--- src/rtl/mem_ctrl_pkg.sv ---
// Shared definitions for the data-RAM access sequencer: funct3 encodings,
// sequencer states, read-latency bound and the access legality rule.
package mem_ctrl_pkg;

  // RISC-V load/store funct3 encodings (the low two bits give the access size)
  localparam logic [2:0] F3_B  = 3'd0;
  localparam logic [2:0] F3_H  = 3'd1;
  localparam logic [2:0] F3_W  = 3'd2;
  localparam logic [2:0] F3_BU = 3'd4;
  localparam logic [2:0] F3_HU = 3'd5;

  // Largest supported RAM read latency and the width of the WAIT down-counter
  localparam int RD_LAT_MAX = 4;
  localparam int LAT_CNT_W  = $clog2(RD_LAT_MAX);

  typedef enum logic [2:0] {
    S_IDLE,
    S_RD,
    S_WAIT,
    S_WR,
    S_DONE
  } seqState_t;

  // True when an access must be rejected: illegal funct3 for the direction,
  // or a half/word access that is not naturally aligned.
  function automatic logic isRejected(input logic isStore,
                                      input logic [2:0] funct3,
                                      input logic [1:0] lane);
    logic illegal;
    if (isStore) illegal = (funct3 > F3_W);
    else         illegal = !(funct3 inside {F3_B, F3_H, F3_W, F3_BU, F3_HU});
    return illegal
        || ((funct3[1:0] == 2'd1) && lane[0])
        || ((funct3[1:0] == 2'd2) && (lane != 2'd0));
  endfunction

endpackage

--- src/rtl/mem_lane_unit.sv ---
// Combinational byte-lane logic: merges store data into a read word and
// extracts/extends load results from a read word.
module mem_lane_unit
  import mem_ctrl_pkg::*;
(
  input  logic [31:0] oldWord,
  input  logic [31:0] storeData,
  input  logic [2:0]  funct3,
  input  logic [1:0]  lane,
  output logic [31:0] mergedWord,
  output logic [31:0] loadValue
);

  // Replace only the lanes covered by the store; word stores pass through.
  function automatic logic [31:0] mergeStore(input logic [31:0] word,
                                             input logic [31:0] data,
                                             input logic [2:0]  f3,
                                             input logic [1:0]  ln);
    logic [31:0] w;
    w = word;
    case (f3)
      F3_B:    w[{ln, 3'b000} +: 8] = data[7:0];
      F3_H:    if (ln[1]) w[31:16] = data[15:0];
               else       w[15:0]  = data[15:0];
      default: w = data;
    endcase
    return w;
  endfunction

  // Select the addressed lanes and sign- or zero-extend them.
  function automatic logic [31:0] extractLoad(input logic [31:0] word,
                                              input logic [2:0]  f3,
                                              input logic [1:0]  ln);
    logic [7:0]  b;
    logic [15:0] h;
    b = word[{ln, 3'b000} +: 8];
    h = ln[1] ? word[31:16] : word[15:0];
    case (f3)
      F3_B:    return {{24{b[7]}}, b};
      F3_BU:   return {24'h0, b};
      F3_H:    return {{16{h[15]}}, h};
      F3_HU:   return {16'h0, h};
      default: return word;
    endcase
  endfunction

  assign mergedWord = mergeStore(oldWord, storeData, funct3, lane);
  assign loadValue  = extractLoad(oldWord, funct3, lane);

endmodule

--- src/rtl/mem_access_sequencer.sv ---
// Sequences core loads/stores onto a single-port word RAM. Word stores write
// directly; byte/half stores read-modify-write; loads read and extend.
module mem_access_sequencer
  import mem_ctrl_pkg::*;
#(
  parameter int RD_LAT = 1
) (
  input  logic        iCLK,
  input  logic        iRST_N,
  input  logic        iREQ,
  input  logic        iWE,
  input  logic [2:0]  iFUNC3,
  input  logic [31:0] iADDR,
  input  logic [31:0] iWDATA,
  output logic        oREADY,
  output logic        oDONE,
  output logic        oMISALIGN,
  output logic [31:0] oRDATA,
  output logic        oRAM_CE,
  output logic        oRAM_WR,
  output logic [31:0] oRAM_ADDR,
  output logic [31:0] oRAM_DATA,
  input  logic [31:0] iRAM_DATA
);

  seqState_t state, nextState;

  logic                 isStoreQ;
  logic [2:0]           funct3Q;
  logic [1:0]           laneQ;
  logic [31:0]          wdataQ;
  logic                 misalignQ;
  logic [LAT_CNT_W-1:0] waitCnt;
  logic                 accept;
  logic                 reqReject;
  logic                 lastWait;
  logic [31:0]          mergedWord;
  logic [31:0]          loadValue;

  assign accept    = iREQ && oREADY;
  assign reqReject = isRejected(iWE, iFUNC3, iADDR[1:0]);
  assign lastWait  = (state == S_WAIT) && (waitCnt == '0);

  mem_lane_unit laneUnit (
    .oldWord    (iRAM_DATA),
    .storeData  (wdataQ),
    .funct3     (funct3Q),
    .lane       (laneQ),
    .mergedWord (mergedWord),
    .loadValue  (loadValue)
  );

  // State register; reset forces IDLE at once so RAM strobes drop asynchronously.
  always_ff @(posedge iCLK or negedge iRST_N) begin
    // NOTE: non-blocking assignments so every flop samples pre-edge values.
    if (!iRST_N) state <= S_IDLE;
    else         state <= nextState;
  end

  // Next-state decode; the request decision is made from the live inputs in IDLE.
  always_comb begin
    // NOTE: default first so no path leaves nextState unassigned (no latch).
    nextState = state;
    case (state)
      S_IDLE: begin
        if (iREQ) begin
          if (reqReject)                    nextState = S_DONE;
          else if (iWE && iFUNC3 == F3_W)   nextState = S_WR;
          else                              nextState = S_RD;
        end
      end
      S_RD:    nextState = S_WAIT;
      S_WAIT:  if (waitCnt == '0) nextState = isStoreQ ? S_WR : S_DONE;
      S_WR:    nextState = S_DONE;
      S_DONE:  nextState = S_IDLE;
      default: nextState = S_IDLE;
    endcase
  end

  // Handshake and RAM strobes decoded purely from state.
  always_comb begin
    oREADY  = 1'b0;
    oDONE   = 1'b0;
    oRAM_CE = 1'b0;
    oRAM_WR = 1'b0;
    case (state)
      S_IDLE: oREADY = 1'b1;
      S_RD:   oRAM_CE = 1'b1;
      S_WR: begin
        oRAM_CE = 1'b1;
        oRAM_WR = 1'b1;
      end
      S_DONE: oDONE = 1'b1;
      default: ;
    endcase
  end

  assign oMISALIGN = oDONE && misalignQ;

  // Request capture, WAIT down-counter, read-word merge and load result.
  always_ff @(posedge iCLK or negedge iRST_N) begin
    if (!iRST_N) begin
      isStoreQ  <= 1'b0;
      funct3Q   <= 3'd0;
      laneQ     <= 2'd0;
      wdataQ    <= '0;
      misalignQ <= 1'b0;
      waitCnt   <= '0;
      oRDATA    <= '0;
      oRAM_ADDR <= '0;
      oRAM_DATA <= '0;
    end else begin
      if (accept) begin
        isStoreQ  <= iWE;
        funct3Q   <= iFUNC3;
        laneQ     <= iADDR[1:0];
        wdataQ    <= iWDATA;
        misalignQ <= reqReject;
        oRAM_ADDR <= {iADDR[31:2], 2'b00};
        // Word stores write straight from here; RMW stores overwrite it later.
        if (iWE) oRAM_DATA <= iWDATA;
      end
      if (state == S_RD)       waitCnt <= LAT_CNT_W'(RD_LAT - 1);
      else if (state == S_WAIT && waitCnt != '0) waitCnt <= waitCnt - 1'b1;
      // The read word is valid in the last WAIT cycle.
      if (lastWait) begin
        if (isStoreQ) oRAM_DATA <= mergedWord;
        else          oRDATA    <= loadValue;
      end
    end
  end

endmodule

--- config.mk ---
export PLATFORM = ihp-sg13g2
export DESIGN_NAME = mem_access_sequencer
export DESIGN_NICKNAME = d
export VERILOG_FILES = /design/src/rtl/mem_ctrl_pkg.sv /design/src/rtl/mem_lane_unit.sv /design/src/rtl/mem_access_sequencer.sv
export SDC_FILE = /design/constraint.sdc
export NUM_CORES = 1
export LEC_CHECK = 0
export ABC_AREA = 1
export BUFFER_PORTS_ARGS = -buffer_cell sg13g2_buf_2
export CELL_PAD_IN_SITES_DETAIL_PLACEMENT = 1
export CELL_PAD_IN_SITES_GLOBAL_PLACEMENT = 2
export CORE_MARGIN = 20
export CORE_UTILIZATION = 31
export CTS_CLUSTER_SIZE = 7
export DETAILED_ROUTE_END_ITERATION = 10
export GPL_TIMING_DRIVEN = 0
export PLACE_DENSITY = 0.82
export SLEW_MARGIN = 20
export SYNTH_ARGS = -nofsm -noshare
export SYNTH_HDL_FRONTEND = slang
export SYNTH_SLANG_ARGS = --single-unit
--- constraint.sdc ---
create_clock -name iCLK -period 1 [get_ports iCLK]
set_input_delay 0.25 -clock iCLK [delete_from_list [all_inputs] [get_ports iCLK]]
set_output_delay 0.25 -clock iCLK [all_outputs]
set_load 0.005 [all_outputs]
## Word level (Yosys, flattened, before mapping)

Index checks and enable logic that the tools add are counted.

- Register bits after elaboration: 138
- Input port bits: 103
- Output and inout port bits: 101
- Word-level logic and storage cells: 76

- Add/subtract/negate cells: 2
- Order comparisons: 1
- Eq/ne operators: 15
- Shifts and indexed selects: 3
- Multiplexer cells: 23
- Bitwise logic cells: 1
- Reductions and logical operators: 21

Operators with widths:

| cell | count |
|---|---|
| 32-bit 2-to-1 mux | 4 |
| 32-bit case mux with 4 select lines | 1 |
| 32-bit case mux with 2 select lines | 1 |
| 16-bit 2-to-1 mux | 3 |
| 32-bit bitwise mux | 1 |
| 8-bit by 7-bit variable shift with 32-bit output (first input constant) | 1 |
| 32-bit by 6-bit variable part select with 8-bit output | 1 |
| 8-bit by 7-bit variable part select with 32-bit output | 1 |
| 3-bit == test (second input constant) | 5 |
| 3-bit 2-to-1 mux | 4 |
| 3-bit case mux with 4 select lines | 1 |
| 3-bit by 1-bit == test with 1-bit output (second input constant) | 3 |
| 3-bit by 2-bit == test with 1-bit output (second input constant) | 3 |
| 3-bit logical NOT | 3 |
| 1-bit logical AND | 7 |
| 5-bit negation with 7-bit output | 1 |
| 2-bit 2-to-1 mux | 3 |
| 2-bit nonzero test | 3 |
| 1-bit 2-to-1 mux | 5 |
| 5-bit nonzero test | 1 |
| 2-bit AND reduction | 2 |
| 3-bit by 2-bit greater-than comparator with 1-bit output (second input constant) | 1 |
| 2-bit by 1-bit == test with 1-bit output (second input constant) | 1 |
| 2-bit == test (second input constant) | 1 |
| other kinds (8) | 9 |

## Logic depth before layout (Yosys ltp)

Gate-level depths: netlist of run 1.

- Word-level depth: 9
- Mapped depth: 11
- Mapped depth without buffers: 10

## Modules after synthesis

A second synthesis of run 1 with hierarchy kept.

- Cells, all modules: 730
- Area total of the unflattened synthesis: 12667.1 sq um

By module, submodules not included:

| module | instances | cells each | area an instance (sq um) | seq. area each (sq um) |
|---|---|---|---|---|
| mem_access_sequencer | 1 | 447 | 10319.6 | 6760.5 |
| mem_lane_unit | 1 | 283 | 2347.5 | 0.0 |

## Worst setup path before layout of run 1

No wires, ideal clock.

- Kind: reg-to-reg
- Start point: reg state[1]
- End point: reg oRAM_ADDR[13]
- Library setup time: 122 ps
- Arrival time: 943 ps
- Required time: 878 ps
- Slack: -64 ps
- Stages on the path, launching flop included: 8
- Buffers on the path: 3
- Period minus slack after synthesis: 1064 ps
- Cells stage by stage: dfrbpq_1 > inv_2 > nand3_1 > nor2_1 > buf_2 > buf_2 > buf_2 > mux2_1

- Longest elaborated chain between the ends: 3

RTL lines:

| item | line | RTL |
|---|---|---|
| start, declared | mem_access_sequencer.sv:26 | `seqState_t state, nextState;` |
| start signal, assigned | mem_access_sequencer.sv:57 | `else state <= nextState;` |
| 3-bit logical NOT | mem_access_sequencer.sv:86 | `case (state)` |
| 1-bit 2-to-1 mux | mem_access_sequencer.sv:86 |  |
| 1-bit logical AND | mem_access_sequencer.sv:40 | `assign accept = iREQ && oREADY;` |
| end signal, assigned | mem_access_sequencer.sv:119 | `oRAM_ADDR <= {iADDR[31:2], 2'b00};` |
| end, declared | mem_access_sequencer.sv:21 | `output logic [31:0] oRAM_ADDR,` |

No other way between the ends.
A chain may end at the register's enable or synchronous reset.

## Final worst setup path of run 1

- Start point: reg funct3Q[1]
- End point: reg oRAM_DATA[30]

- Longest elaborated chain between the ends: 4
- Elaborated cells between the ends (all ways): 5
- Those cells by class: 1 x eq/ne; 3 x mux; 1 x reduce/logical

RTL lines:

| item | line | RTL |
|---|---|---|
| start, declared | mem_access_sequencer.sv:29 | `logic [2:0] funct3Q;` |
| start signal, assigned | mem_access_sequencer.sv:115 | `funct3Q <= iFUNC3;` |
| 3-bit by 1-bit == test with 1-bit output / 3-bit logical NOT (equally long branches) | mem_lane_unit.sv:21 | `case (f3)` |
| 32-bit case mux with 2 select lines * | mem_lane_unit.sv:21 |  |
| 32-bit 2-to-1 mux * | mem_access_sequencer.sv:127 | `if (isStoreQ) oRAM_DATA <= mergedWord;` |
| 32-bit 2-to-1 mux * | mem_access_sequencer.sv:126 | `if (lastWait) begin` |
| end signal, assigned | mem_access_sequencer.sv:121 | `if (iWE) oRAM_DATA <= iWDATA;` |
| end signal, assigned | mem_access_sequencer.sv:127 |  |
| end, declared | mem_access_sequencer.sv:22 | `output logic [31:0] oRAM_DATA,` |

Mark *: on every way between the ends. The rest lies on a longest branch, timed or not.

==> results.yml, run 1 <==
layout:
  layout.area.seq_um2: 6770
  drive_gt1_share_pct: 45.4
  layout_common_cells: "buf_2 (232), dfrbpq_1 (131), buf_1 (92)"
  final_common_cell: "buf_2"
  diodes: 0
  fill_cells: 2657
  syn_to_final_growth_pct: 62.1
  multi_input_area_um2: 5800
  nNetsFinal: 1381
sta:
  fin_crit_sh_pct: 133
  setup_viol: 137
  rsz0062_at_grt: "true"
  holdWs_ns: 0.0315
  finalWorstSetupSlack_ns: -0.333
  fin_skew_ns: 0.0392
  min_period_ns: 1.33
  slew_headroom_pct: 87.0
  fmax_ghz: 0.750
  worst_pin_slew_ns: 0.327
  drv_slew: 0
  drv_fanout: 1
  tns_ns: -27.87
  hold_viol: 0
logic_synthesis:
  syn_area_per_cell_um2: 15.4
  synth_cell_types: 27
  netlist_instances: 839
  synth_top_cells_by_area: "dfrbpq_1 (52%), nand2_1 (7.7%), o21ai_1 (6.0%), nor2_1 (5.5%), mux2_1 (5.5%)"
  syn_area_um2: 13000
  synth_seq_area_share_pct: 52.2
  synth_seq_cells: 138
  synth_top_area_cell: "dfrbpq_1"
  synth.top_cell.area_share_pct: 52.2
  yosysWarningCount: 1
drt:
  drcViolationCount: 0
  wl_metal4_um: 2240
  viasPerCell: 5.93
  drt-pass1-iter-count: 5
  drtAntennaViolNets: 0
  routed_wl_um: 48300
  wl_per_cell_um: 37.6
  num_vias: 7620
  metal2_length_um: 25100
  wl_metal3_um: 21000
  detail_route.iter0.violations: 430
cts:
  numCtsBuffers: 49
  tritoncts: "built"
  cts_max_level: 5
  clockBufferDepth: 3
  cts_hold_buffers: 0
  clk_pin_slew_ns: 0.03
  cts_num_sinks: 138
  root_buffer: "buf_8"
  clk-insertion-delay-late_ns: 0.40
critical_path:
  cp-start-kind: "flip-flop"
  worstPathMaxFanout: 6
  crit_chain: "nor2_2 > buf_2 > buf_8 > buf_16 > nand2_2 > nor2_2 > buf_8 > inv_4 > o21ai_1 > o21ai_1 > nand2_1"
  path_buf_inv: 5
  cp_top_family: "buffers and inverters"
  slowest_stage: "dfrbpq_2"
  worstPathRequired_ns: 1.24
  path_class: "reg -> reg"
  cp.arrival_ns: 1.58
  cpPeakStageDelay_ns: 0.19
  end_kind: "flip-flop"
floorplan:
  dieWidth_um: 244
  initial_core_util_pct: 31.7
  rows: 53
  die_y_um: 244
  ios: 204
  tap_cells: 0
  dieArea_um2: 59800
  coreArea_um2: 40900
status:
  status: "finished, violations left"
  violations: "fanout limit, setup timing"
power_and_ir_drop:
  p_int_mw: 23.2
  ir_drop_mv: 22.7
  clkPwrFrac_pct: 21.2
  net-switching-power_mw: 9.44
  pwr-share-comb_pct: 41.3
  sw_frac_of_total_pct: 28.9
  p_leak_nw: 1340
  power.density_nw_per_um2: 1550
  seqPwrFrac_pct: 37.5
global_routing:
  grt_use_metal2_pct: 23.9
  antenna_found_initial: 0
  metal3_usage_pct: 16.3
  grt_busiest_layer: "Metal2"
  grt_max_degree: 17
  grt_first_pass_wirelength_um: 64400
  use_metal4_pct: 0.508
  grt.total_usage_pct: 9.96
  grt_pass1_vias: 7990
  globalRouteOverflowTotal: 0
placement:
  gp_congestion: 0.554
  dp_hpwl_um: 34300
  pre_cts_slack_ns: -0.860
  portBuffers: 201
job:
  drv_cap: 0
min_path:
  hold_path.class: "in -> reg"
[state kept, by name, indices dropped and copies added, names as in the netlist]
| signal | count |
|---|---|
| misalignQ | 1 |
| oRAM_DATA | 32 |
| state | 3 |
| oRDATA | 32 |
| laneQ | 2 |
| funct3Q | 3 |
| wdataQ | 32 |
| oRAM_ADDR | 30 |
| isStoreQ | 1 |
| waitCnt | 2 |
[layout make-up]
type	count	share of cell area, %
tie	2	0.0691
buffer	34	3.93
sequential	138	32.3
clock buffer	49	7.16
inverter	96	2.90
clock inverter	10	0.259
multi-input combinational	563	27.6
timing repair buffer	394	25.8
[worst reg2reg max path: stages (launching register included)]
cell	delay, ns
dfrbpq_2	0.19
nor2_2	0.07
buf_2	0.10
buf_8	0.09
buf_16	0.07
nand2_2	0.05
nor2_2	0.11
buf_8	0.12
inv_4	0.03
o21ai_1	0.14
o21ai_1	0.15
nand2_1	0.06
[path summary, 6_finish.rpt]
| kind | start | end | slack (ns) | cells past startpoint |
|---|---|---|---|---|
| max reg2reg | funct3Q[1]$_DFFE_PN0P_ | oRAM_DATA[30]$_DFF_PN0_ | -0.33 | 11 |
| min | iWDATA[14] | wdataQ[14]$_DFFE_PN0P_ | 0.03 | 3 |
| max in group asynchronous | iRST_N | oRAM_DATA[4]$_DFF_PN0_ | 0.19 | 5 |
| min reg2reg | oRAM_DATA[12]$_DFF_PN0_ | oRAM_DATA[12]$_DFF_PN0_ | 0.29 | 2 |
| max | funct3Q[1]$_DFFE_PN0P_ | oRAM_DATA[30]$_DFF_PN0_ | -0.33 | 11 |
| min in group asynchronous | iRST_N | funct3Q[2]$_DFFE_PN0P_ | 0.27 | 2 |
[Yosys cell counts]
| cell | number |
|---|---|
| buf_4 | 7 |
| nor2b_1 | 18 |
| nand3b_1 | 1 |
| nor3_2 | 4 |
| buf_1 | 7 |
| mux2_1 | 39 |
| nand3_1 | 35 |
| nor2_2 | 9 |
| nand2_2 | 9 |
| buf_2 | 22 |
| nor2_1 | 99 |
| a221oi_1 | 1 |
| inv_2 | 8 |
| nor3_1 | 16 |
| a21oi_1 | 60 |
| dfrbpq_1 | 138 |
| inv_1 | 86 |
| inv_4 | 2 |
| o21ai_1 | 86 |
| nand2_1 | 138 |
| and2_1 | 10 |
| a22oi_1 | 35 |
| tielo | 1 |
| nand2b_1 | 1 |
| xor2_1 | 1 |
| nand4_1 | 1 |
| buf_8 | 5 |
[layer usage]
layer   part of all wire, %  vias to the layer above
Metal4                  4.6                        0
Metal5                    0                        -
Metal1                    -                     3756
Metal2                   52                     3612
Metal3                   44                      252
[power by group through the flow]
stage / registers, mW / clock network, mW / logic [mW]
finish: 12.2 / 6.91 / 13.5
CTS: 12.2 / 6.93 / 11.5
detailed placement: 12.1 / 0 / 8.12
floorplan: 11.8 / 0 / 4.54
global placement: 12.1 / 0 / 7.65
global route: 12.4 / 7.25 / 14.4
[cells by family (layout without fill, tap and decap cells)]
logic type      count (synthesis)  in the layout  synth area share, %
mux                            39             39                 5.46
xor+xnor                        1              1                0.112
buf+inv                       137            583                 7.86
compound gates                182            182                 13.3
flops                         138            138                 52.2
simple gates                  341            341                 21.1
other cells                     1              2               0.0560
[metrics by stage]
stage / utilization [%] / std cells / total power [mW] / instance area [um2]
CTS: 48.5 / 1244 / 30.6 / 19800
global route: 51.4 / 1286 / 34.1 / 21000
finish: 51.4 / 1286 / 32.6 / 21000
floorplan: - / 840 / 16.4 / 13100
global placement: 36.5 / 1041 / 19.7 / 14900
detailed placement: 37.6 / 1105 / 20.2 / 15400
[what timing repair did]
action / 4_1_cts / 5_1_grt
setup buffers: 86 / 71
resized for setup: 299 / 136
endpoints found under the setup margin: 158 / 167
pin swaps: 64 / 66
No activity file was read; power rests on OpenSTA's default activity.
==> run 2: changes to the inputs <==
==> config.mk (replaced) <==
export PLATFORM = ihp-sg13g2
export DESIGN_NAME = mem_access_sequencer
export DESIGN_NICKNAME = d
export VERILOG_FILES = /design/src/rtl/mem_ctrl_pkg.sv /design/src/rtl/mem_lane_unit.sv /design/src/rtl/mem_access_sequencer.sv
export SDC_FILE = /design/constraint.sdc
export NUM_CORES = 1
export LEC_CHECK = 0
export BUFFER_PORTS_ARGS = -buffer_cell sg13g2_buf_2
export CORE_MARGIN = 20
export CORE_UTILIZATION = 35
export CTS_CLUSTER_SIZE = 7
export DETAILED_ROUTE_END_ITERATION = 10
export GPL_TIMING_DRIVEN = 0
export PLACE_DENSITY = 0.62
export SLEW_MARGIN = 20
export SYNTH_ARGS = -nofsm -noshare
export SYNTH_HDL_FRONTEND = slang
export SYNTH_HIERARCHICAL = 1
export SYNTH_SLANG_ARGS = --single-unit
==> run 2 against run 1 <==
  * The flow still finishes with violations (fanout limit, setup timing)
  * Non-clock buffer count decreased by 29
  * Die area decreased by 8.5%
  * Clock-buffer cell count up 1
  * Largest cell class unchanged
==> results.yml, run 2 <==
status:
  status: "finished, violations left"
  violations: "fanout limit, setup timing"
floorplan:
  rows: 50
  coreArea_um2: 36600
  initial_core_util_pct: 36.0
  dieArea_um2: 54700
  ios: 204
  tap_cells: 0
  die_y_um: 234
  dieWidth_um: 234
cts:
  numCtsBuffers: 49
  cts_max_level: 5
  cts_num_sinks: 138
  root_buffer: "buf_8"
  clk-insertion-delay-late_ns: 0.37
  tritoncts: "built"
  clk_pin_slew_ns: 0.03
  clockBufferDepth: 3
critical_path:
  path_class: "reg -> reg"
  worstPathRequired_ns: 1.25
  r2r_cells: 11
  cp-start-kind: "flip-flop"
  worstPathMaxFanout: 8
  end_kind: "flip-flop"
  cp.arrival_ns: 1.47
sta:
  drv_fanout: 1
  setup_viol: 141
  worst_pin_slew_ns: 0.256
  slew_headroom_pct: 89.8
  fin_crit_sh_pct: 122
  min_period_ns: 1.22
  fmax_ghz: 0.817
  drv_slew: 0
  tns_ns: -22.60
  rsz0062_at_grt: "true"
  fin_skew_ns: 0.00738
  hold_viol: 0
  finalWorstSetupSlack_ns: -0.224
layout:
  fin_area_um2: 19800
  diodes: 0
  largest_registers: "oRAM_DATA x32, oRDATA x32, wdataQ x32"
  layout_common_cells: "buf_2 (218), dfrbpq_1 (130), mux2_1 (124)"
  nNetsFinal: 1177
  fill_cells: 1915
  syn_to_final_growth_pct: 50.7
  final_core_util_pct: 54.2
  final_common_cell: "buf_2"
  drive_gt1_share_pct: 41.3
logic_synthesis:
  synthFlopType: "dfrbpq_1"
  syn_area_um2: 13200
  yosysWarningCount: 4
  synth_cell_types: 33
  synth_seq_area_share_pct: 51.4
  synth_top_area_cell: "dfrbpq_1"
  yosysMostFrequentCell: "dfrbpq_1"
  synth_seq_cells: 138
  synthTopCellsByCount: "dfrbpq_1 (138), mux2_1 (124), nand2_1 (106), a22oi_1 (65), inv_1 (38)"
  netlist_instances: 674
  syn_area_per_cell_um2: 19.5
  synth.top_cell.area_share_pct: 51.4
  synth_top_cells_by_area: "dfrbpq_1 (51%), mux2_1 (17%), nand2_1 (5.8%), a22oi_1 (5.4%), buf_8 (3.2%)"
min_path:
  hold_path.class: "in -> reg"
  hold_depth: 2
placement:
  gp_congestion: 0.586
  portBuffers: 201
  dp_hpwl_um: 28900
  dpl-instance-area_um2: 15500
drt:
  viasPerCell: 6.06
  detail_route.iter0.violations: 412
  routed_wl_um: 37900
  drcViolationCount: 0
  num_vias: 6562
  drt-pass1-iter-count: 4
  drtAntennaViolNets: 0
  wl_per_cell_um: 35.0
global_routing:
  grt.total_usage_pct: 8.94
  antenna_found_initial: 0
  grt_max_degree: 17
  grt_first_pass_wirelength_um: 54000
  globalRouteOverflowTotal: 0
  grt_pass1_vias: 7065
power_and_ir_drop:
  ir_drop_mv: 41.7
  power.density_nw_per_um2: 1620
  p_leak_nw: 1260
job:
  drv_cap: 0
[run 2: changes by cell type in the layout (fill, tap and decap cells not counted), sizes merged, moves of 5 or more]
| cell | delta |
|---|---|
| o21ai | -66 |
| nor3 | -18 |
| nand2 | -28 |
| nand4 | +8 |
| buf | -28 |
| nor2 | -93 |
| mux2 | +85 |
| nor2b | -13 |
| a22oi | +30 |
| a21oi | -23 |
| inv | -57 |
| and2 | -5 |
| nand3 | -10 |
[run 2: area by class of cell]
cell class              instances  area, um2  area share [%]
plain buffers                  39       1040            5.23
clock buffers                  50       1510            7.62
clock inverters                10       54.4           0.275
inverters                      39        223            1.13
multi-input cells             445       5450            27.5
flip-flops and latches        138       6770            34.2
tie cells                       2       14.5          0.0732
repair buffers                360       4770            24.0
[run 2: logic make-up after synthesis]
logic type / count (synthesis) / share of synthesized area, %
AO/OA/AOI/OAI: 126 / 9.72
buffers and inverters: 90 / 8.88
flip-flops: 138 / 51.4
multiplexers: 125 / 17.4
other: 1 / 0.0552
AND/OR/NAND/NOR: 194 / 12.6
[run 2: what timing repair did]
| action | 4_1_cts | 5_1_grt |
|---|---|---|
| setup buffers | 60 | 35 |
| gates resized for setup | 175 | 110 |
| pin swaps | 27 | 84 |
| hold buffers | 0 | 0 |
| endpoints found under the setup margin | 148 | 149 |
[run 2: critical path, cell delays in order, from the launching register on]
cell,delay [ns]
dfrbpq_2,0.21
buf_16,0.09
or2_2,0.08
buf_8,0.08
buf_16,0.07
nor2_2,0.03
a22oi_1,0.11
buf_4,0.15
buf_16,0.08
buf_16,0.07
nand2_2,0.04
mux2_1,0.10
[run 2: final timing paths]
kind                                    startpoint                         to  slack, ns
max reg2reg                 funct3Q[1]$_DFFE_PN0P_     oRDATA[27]$_DFFE_PN0P_      -0.22
max                         funct3Q[1]$_DFFE_PN0P_     oRDATA[27]$_DFFE_PN0P_      -0.22
min in group asynchronous                   iRST_N      wdataQ[9]$_DFFE_PN0P_       0.27
min                                      iADDR[24]  oRAM_ADDR[24]$_DFFE_PN0P_       0.07
max in group asynchronous                   iRST_N     oRAM_DATA[8]$_DFF_PN0_       0.11
min reg2reg                oRAM_DATA[17]$_DFF_PN0_    oRAM_DATA[17]$_DFF_PN0_       0.28
[run 2: report_power, final]
group / internal, mW / switching (mW) / total [mW]
clock: 4.78 / 2.04 / 6.82
sequential: 11.1 / 1.16 / 12.3
combinational: 7.86 / 5.07 / 12.9
[run 2: through the flow]
step / cells / hold slack, ns / total power, mW / worst slack (ns)
6_report: 1083 / 0.0732 / 32.0 / -0.224
5_1_grt: 1083 / 0.0459 / 33.5 / -0.276
4_1_cts: 1056 / 0.0510 / 30.9 / -0.278
3_5_place_dp: 942 / 0.284 / 21.4 / -0.837
3_3_place_gp: 876 / 0.280 / 21.0 / -1.25
2_1_floorplan: 675 / 0.264 / 17.7 / -0.00978
[run 2: layer usage]
layer	part of all wire (%)	global-route usage, %	vias to the layer above	wire length, um
Metal3	48	15.8	213	18200
Metal2	48	20.1	3033	18200
Metal1	-	-	3309	-
Metal5	0.14	0	-	55
Metal4	3.9	0.360	7	1480
==> run 3: changes to the inputs <==
--- a/config.mk
+++ b/config.mk
@@ -12,6 +12,7 @@
 export DETAILED_ROUTE_END_ITERATION = 10
 export GPL_TIMING_DRIVEN = 0
 export PLACE_DENSITY = 0.62
+export RECOVER_POWER = 25
 export SLEW_MARGIN = 20
 export SYNTH_ARGS = -nofsm -noshare
 export SYNTH_HDL_FRONTEND = slang
==> run 3 against run 2 <==
  * The flow still finishes with violations (fanout limit, setup timing)
  * Sequential cell count unchanged
  * Register-to-register slack about the same
  * Maximum frequency unchanged
  * Die area unchanged
  * Combinational power about the same
  * Critical path type unchanged
==> results.yml, run 3 (same netlist as run 2, synthesis figures left out) <==
status:
  status: "finished, violations left"
  violations: "fanout limit, setup timing"
sta:
  min_period_ns: 1.22
  drv_slew: 0
  hold_viol: 0
  drv_fanout: 1
  slew_headroom_pct: 89.8
  fin_crit_sh_pct: 122
  fin_skew_ns: 0.00738
  tns_ns: -22.60
  setup_viol: 141
  worst_pin_slew_ns: 0.256
  finalWorstSetupSlack_ns: -0.224
  rsz0062_at_grt: "true"
  fmax_ghz: 0.817
min_path:
  min_from: "iADDR[24]"
  hold_path.class: "in -> reg"
drt:
  drt-pass1-iter-count: 5
  drtAntennaViolNets: 0
  detail_route.iter0.violations: 412
  viasPerCell: 6.06
  wl_per_cell_um: 35.0
  routed_wl_um: 37900
  num_vias: 6568
  drcViolationCount: 0
layout:
  diodes: 0
  nNetsFinal: 1177
  drive_gt1_share_pct: 41.2
  fill_cells: 1916
  syn_to_final_growth_pct: 50.7
  layout_common_cells: "buf_2 (217), dfrbpq_1 (130), mux2_1 (124)"
  final_common_cell: "buf_2"
  largest_registers: "oRAM_DATA x32, oRDATA x32, wdataQ x32"
  final_core_util_pct: 54.2
  stdcell_count: 1083
floorplan:
  die_y_um: 234
  tap_cells: 0
  ios: 204
  dieArea_um2: 54700
  dieWidth_um: 234
  coreArea_um2: 36600
  rows: 50
  initial_core_util_pct: 36.0
critical_path:
  critPathLaunch: "funct3Q[1]$_DFFE_PN0P_"
  r2r-start: "funct3Q[1]$_DFFE_PN0P_"
  worstPathRequired_ns: 1.25
  cp-start-kind: "flip-flop"
  end_kind: "flip-flop"
  worstPathMaxFanout: 8
  path_class: "reg -> reg"
  cp.arrival_ns: 1.47
power_and_ir_drop:
  ir_drop_mv: 41.7
  power.density_nw_per_um2: 1620
  power.total_mw: 32.0
  p_leak_nw: 1260
placement:
  dp_hpwl_um: 28900
  place_inst: 942
  portBuffers: 201
  gp_congestion: 0.586
cts:
  tritoncts: "built"
  cts_max_level: 5
  numCtsBuffers: 49
  cts_num_sinks: 138
  root_buffer: "buf_8"
  clk_pin_slew_ns: 0.03
  clockBufferDepth: 3
  clk-insertion-delay-late_ns: 0.37
global_routing:
  globalRouteOverflowTotal: 0
  antenna_found_initial: 0
  grt_pass1_vias: 7065
  grt_max_degree: 17
  grt.total_usage_pct: 8.94
  grt_first_pass_wirelength_um: 54000
job:
  drv_cap: 0
==> run 3: changes by cell type in the layout (fill, tap and decap cells not counted) <==
cell / previous run / this run
buf_1: 88 / 89
buf_2: 218 / 217
==> run 3: report_power, final <==
| group | total, mW | internal, mW | switching, mW |
|---|---|---|---|
| logic | 12.9 | 7.86 | 5.08 |
| clock network | 6.82 | 4.78 | 2.05 |
| registers | 12.3 | 11.1 | 1.16 |
==> run 3: per-stage QoR <==
step                      hold WS [ns]  area, um2  setup slack (ns)
final                           0.0732      19800            -0.224
after global routing            0.0459      19800            -0.276
after CTS                       0.0510      18900            -0.278
after detailed placement         0.284      15500            -0.837
after global placement           0.280      15000             -1.25
after floorplan                  0.264      13200          -0.00978
==> run 3: repair_timing <==
action	4_1_cts	5_1_grt
resized for setup	175	110
setup buffers	60	35
pin swaps	27	84
setup endpoints to repair	148	149
hold buffers	0	0
==> run 3: cell type report <==
type                            count  area [um2]  area share (%)
Tie cell                            2        14.5          0.0732
Inverter                           39         223            1.13
Clock inverter                     10        54.4           0.275
Clock buffer                       50        1510            7.62
Multi-Input combinational cell    445        5450            27.5
Timing Repair Buffer              360        4770            24.0
Sequential cell                   138        6770            34.2
Buffer                             39        1040            5.23
==> run 3: worst paths after layout <==
check,slack [ns],cells after the start,to
max in group asynchronous,0.04,4,oRAM_DATA[8]$_DFF_PN0_
min,0.07,2,oRAM_ADDR[24]$_DFFE_PN0P_
min reg2reg,0.28,2,oRAM_DATA[17]$_DFF_PN0_
min in group asynchronous,0.34,2,wdataQ[9]$_DFFE_PN0P_
max reg2reg,-0.22,11,oRDATA[27]$_DFFE_PN0P_
max,-0.22,11,oRDATA[27]$_DFFE_PN0P_
==> run 3: worst max-delay path, cell delays in order (launching register included) <==
cell	delay, ns
dfrbpq_2	0.21
buf_16	0.09
or2_2	0.08
buf_8	0.08
buf_16	0.07
nor2_2	0.03
a22oi_1	0.11
buf_4	0.15
buf_16	0.08
buf_16	0.07
nand2_2	0.04
mux2_1	0.10
==> run 3: routing by layer <==
| layer | global-route usage (%) | vias up | wire (um) |
|---|---|---|---|
| Metal1 | - | 3309 | - |
| Metal2 | 20.1 | 3035 | 18200 |
| Metal3 | 15.8 | 215 | 18200 |
| Metal4 | 0.360 | 9 | 1480 |
| Metal5 | 0 | - | 62 |
